$ cat config.mk
export PLATFORM = ihp-sg13g2
export DESIGN_NAME = finalcarrera_multi
export DESIGN_NICKNAME = d
export VERILOG_FILES = /design/src/rtl/finalcarrera_multi.sv
export SDC_FILE = /design/constraint.sdc
export NUM_CORES = 1
export LEC_CHECK = 0
export ABC_AREA = 1
export ABC_CLOCK_PERIOD_IN_PS = 900
export BUFFER_PORTS_ARGS = -buffer_cell sg13g2_buf_1
export CAP_MARGIN = 20
export CORE_AREA = 18 18 81 84
export CTS_BUF_LIST = sg13g2_buf_4
export DETAILED_ROUTE_END_ITERATION = 16
export DIE_AREA = 0 0 99 102
export GPL_TIMING_DRIVEN = 0
export SYNTH_ARGS = -nofsm -noshare
export SYNTH_HDL_FRONTEND = slang
export SYNTH_SLANG_ARGS = --single-unit
$ cat constraint.sdc
create_clock -name clk -period 0.9 [get_ports clk]
set_input_delay 0.18 -clock clk [delete_from_list [all_inputs] [get_ports clk]]
set_output_delay 0.18 -clock clk [all_outputs]
set_load 0.005 [all_outputs]
$ cat src/rtl/finalcarrera_multi.sv
// Conditions N_CH mechanical inputs: two-flop sync, optional inversion, a tick-paced
// consecutive-sample filter, edge pulses, sticky latches and an any-active summary.
module finalcarrera_multi #(
  parameter int              N_CH        = 2,
  parameter int              FILTER_LEN  = 8,
  parameter logic [N_CH-1:0] INVERT      = {N_CH{1'b0}},
  parameter logic            RESET_LEVEL = 1'b0
) (
  input  logic            clk,
  input  logic            rst_n,
  input  logic            tick,
  input  logic [N_CH-1:0] btn,
  input  logic [N_CH-1:0] latch_clr,
  output logic [N_CH-1:0] level,
  output logic [N_CH-1:0] rise,
  output logic [N_CH-1:0] fall,
  output logic [N_CH-1:0] latch,
  output logic            any_active
);

  localparam int             CNT_W    = $clog2(FILTER_LEN);
  localparam logic [CNT_W-1:0] CNT_LAST = CNT_W'(FILTER_LEN - 1);

  logic [N_CH-1:0]  sync1, sync2;
  logic [N_CH-1:0]  x;
  logic [CNT_W-1:0] cnt     [N_CH];
  logic [CNT_W-1:0] cnt_nxt [N_CH];
  logic [N_CH-1:0]  level_nxt, rise_nxt, fall_nxt, latch_nxt;

  assign x = sync2 ^ INVERT;

  // Any agreeing sample restarts the window; tick gaps only pause it.
  always_comb begin
    cnt_nxt   = cnt;
    level_nxt = level;
    for (int i = 0; i < N_CH; i++) begin
      if (x[i] == level[i]) begin
        cnt_nxt[i] = '0;
      end else if (tick) begin
        if (cnt[i] == CNT_LAST) begin
          level_nxt[i] = x[i];
          cnt_nxt[i]   = '0;
        end else begin
          cnt_nxt[i] = cnt[i] + CNT_W'(1);
        end
      end
    end
    rise_nxt  = level_nxt & ~level;
    fall_nxt  = ~level_nxt & level;
    latch_nxt = rise_nxt | (latch & ~latch_clr);
  end

  always_ff @(posedge clk or negedge rst_n) begin
    if (!rst_n) begin
      sync1      <= {N_CH{RESET_LEVEL}};
      sync2      <= {N_CH{RESET_LEVEL}};
      level      <= {N_CH{RESET_LEVEL}};
      rise       <= '0;
      fall       <= '0;
      latch      <= '0;
      any_active <= RESET_LEVEL;
      for (int i = 0; i < N_CH; i++) cnt[i] <= '0;
    end else begin
      sync1      <= btn;
      sync2      <= sync1;
      level      <= level_nxt;
      rise       <= rise_nxt;
      fall       <= fall_nxt;
      latch      <= latch_nxt;
      any_active <= |level_nxt;
      for (int i = 0; i < N_CH; i++) cnt[i] <= cnt_nxt[i];
    end
  end

endmodule

==> impl_summary.txt <==
----------------------------------------------------
[Pwr]
  Peak ir drop on the vdd network ... around 2.7 mV
  Leakage component of the power ... around 160 nW
  Sum of internal, switching and leakage power ... 1.592 mW
  Pwr Density ... approximately 1000 nW/um^2

[Finish]
  Multi-input combinational cell area ... between 300 and 400 sq um
  Count of antenna diodes in the layout ... 0
  Number of fill cells in the layout ... ~260
  Share of final-layout standard cells stronger than drive strength 1 ... 0.1319
  Most frequent cells in the layout ... dfrbpq_1 (19), buf_1 (18), nor2_1 (11)
  Area growth from synthesis to final layout ... 15.65%
  Layout Utilization ... 0.3846
  Most frequent standard cell in the layout excluding fill and tap cells ... dfrbpq_1
  Combined flip-flop and latch cell area ... about 930 sq um
  Nets@finish ... 99

[Yosys]
  Number of synthesis warnings ... 1
  Number of nets in the synthesized netlist ... 74
  Sequential share of the synthesized area ... 0.6980
  Number of synthesized register bits ... 19
  Mapped Avg Cell Area ... about 20 sq um
  Total standard cell area after synthesis ... between 1000 and 1500 sq um
  Post-synthesis cell type count ... 12
  Count of mapped cells out of synthesis ... 67

[Critical path]
  Req. time, crit path ... just under 1 ns
  CP endpoint kind ... register
  Logic depth of the worst register-to-register path ... 5
  CP Class ... register to register
  Startpoint kind of the worst setup timing path ... register
  Crit-path max FO ... 3
  Arrival @ worst endpoint ... slightly below 0.8 ns

[Global routing]
  Total grt overflow ... 0
  Number of global-route vias before repair ... between 500 and 600
  Total global-route track usage ... 0.03139
  Largest net degree at the start of global routing ... 9
  Wire length of the first global-routing pass ... 3168 um
  Antenna violations before repair ... 0

[Worst hold path]
  Number of cells traversed by the worst hold path ... 1
  Tightest Hold Check Type ... input pin to register

[Die]
  Initial Utilization ... 0.3326
  Die Span X ... between 90 and 100 um
  Core area ... about 4000 sq um
  Y dimension of the die ... a little over 100 um
  TAP cells ... 0
  Std-Cell Rows ... 17
  Top-level I/O count ... 16
  Floorplan die area ... 10100 sq um

[Drt]
  Initial DRC Count ... 35
  TritonRoute pass-1 iters ... 4
  Vias per std cell ... approximately 5.4
  Routed length on Metal4 ... approximately 2 um
  Routed wire per std cell ... between 20 and 25 um
  DR DRC count ... 0
  Post-route Metal2 wirelength ... about 1000 um
  Remaining antenna violation count after routing ... 0
  Via count ... 487
  Metal3 WL ... 857 um
  Total detailed-routing wirelength ... between 1500 and 2000 um

[STA]
  Hold violation total from the final report ... 0
  Final critical path time including I/O delays and setup ... ~0.7 ns
  Final worst setup slack ... just over 0.2 ns
  Max Fclk ... around 1400 MHz
  Headroom to the max-slew limit ... 0.9104
  Final total negative setup slack ... 0 ns
  Worst clock skew ... 0.003045 ns
  RSZ-0062 raised after global routing ... false
  Count of final max-slew check failures ... 0
  Slew of the pin with the lowest slew margin ... roughly 0.22 ns
  Final cycle utilization of the critical path ... 0.7765
  Final-report setup violation count ... 0
  Number of max-fanout violations in the final report ... 0
  Worst hold margin ... a little over 0.07 ns

[Placed design]
  Post-placement worst setup slack ... approximately 0.11 ns
  Global placer's final weighted congestion ... around 0.47
  DP Wirelength ... around 1400 um
  Port Buffer Count ... 15

[Clocking]
  # Post-CTS Setup Buffers ... 0
  Clock root buffer ... buf_4
  CTS max path bufs ... 2
  CTS Buf Count ... 5
  H-tree Lvls ... 2
  Clock tree from TritonCTS ... built
  Number of sinks handled by clock tree synthesis ... 19
  Clock latency of the later-clocked register in the worst-skew pair ... roughly 0.19 ns
  Number of gates resized after cts ... 0
  Clk pin slew, worst setup/hold paths ... around 0.040 ns
  Cts-stage hold buffer count ... 0

[Outcome]
  Outcome ... completed

[Run]
  Number of max-cap violations ... 0

----------------------------------------------------
==> routing by layer <==
| layer | GRT usage | share of wire | up-vias |
|---|---|---|---|
| Metal1 | - | - | 272 |
| Metal2 | 0.07851 | 0.54 | 213 |
| Metal3 | 0.04980 | 0.46 | 2 |
| Metal4 | 0 | 0.0011 | 0 |
| Metal5 | 0 | 0 | - |
==> path summary, 6_finish.rpt <==
| check | startpoint | endpoint | slack (ns) |
|---|---|---|---|
| min in group asynchronous | rst_n | sync1[0] | 0.29 |
| max in group asynchronous | rst_n | level[1] | 0.31 |
| min | btn[0] | sync1[0] | 0.07 |
| min reg2reg | sync1[1] | sync2[1] | 0.19 |
| max reg2reg | cnt[1] | any_active | 0.20 |
| max | cnt[1] | any_active | 0.20 |
==> synthesized netlist by cell type <==
master    instances  share of area
nor3_1            9          0.061
nand2_2           4          0.033
nor4_1            1         0.0082
nand2_1           3          0.016
nor2b_1           2          0.014
dfrbpq_1         19           0.70
nor2_2            3          0.024
inv_1             9          0.037
nor2_1           11          0.060
nand2b_1          2          0.014
o21ai_1           2          0.014
xnor2_1           2          0.022
==> stage by stage <==
step	instance area [sq um]	std cells
final	1542	91
after detailed placement	1464	85
after CTS	1542	91
after global placement	1442	82
after floorplan	1334	67
after global routing	1542	91
==> kinds of logic after synthesis <==
logic type / count (synthesis) / share of synthesized area
DFF: 19 / 0.6980
AOI/OAI and AO/OA: 2 / 0.01361
xor gates and xnor gates: 2 / 0.02177
buffers and inverters: 9 / 0.03673
and+or+nand+nor: 35 / 0.2299
==> power by group <==
part           total (mW)  internal (mW)  switching, mW
combinational      0.0507         0.0204         0.0304
clock               0.386          0.207          0.179
sequential           1.15           1.14         0.0108
==> sequential cells by signal, indices dropped and copies added (netlist names) <==
| signal | cells |
|---|---|
| fall | 2 |
| sync2 | 2 |
| any_active | 1 |
| level | 2 |
| rise | 2 |
| cnt | 6 |
| sync1 | 2 |
| latch | 2 |
==> area by class of cell <==
class                   count  area share
multi-input cells          39      0.2294
clock inverters             1    0.003529
flip-flops and latches     19      0.6035
repair buffers             18     0.08471
clock buffers               5     0.04706
inverters                   9     0.03176
==> worst max-delay path: stages, from the launching register on <==
cell and delay [ns]:
dfrbpq_1 0.19, nand2_1 0.09, nor2_2 0.08, nor2_1 0.04
nor2_1 0.09, nand2_1 0.08
Note: power is estimated with default switching activity, not from simulation.
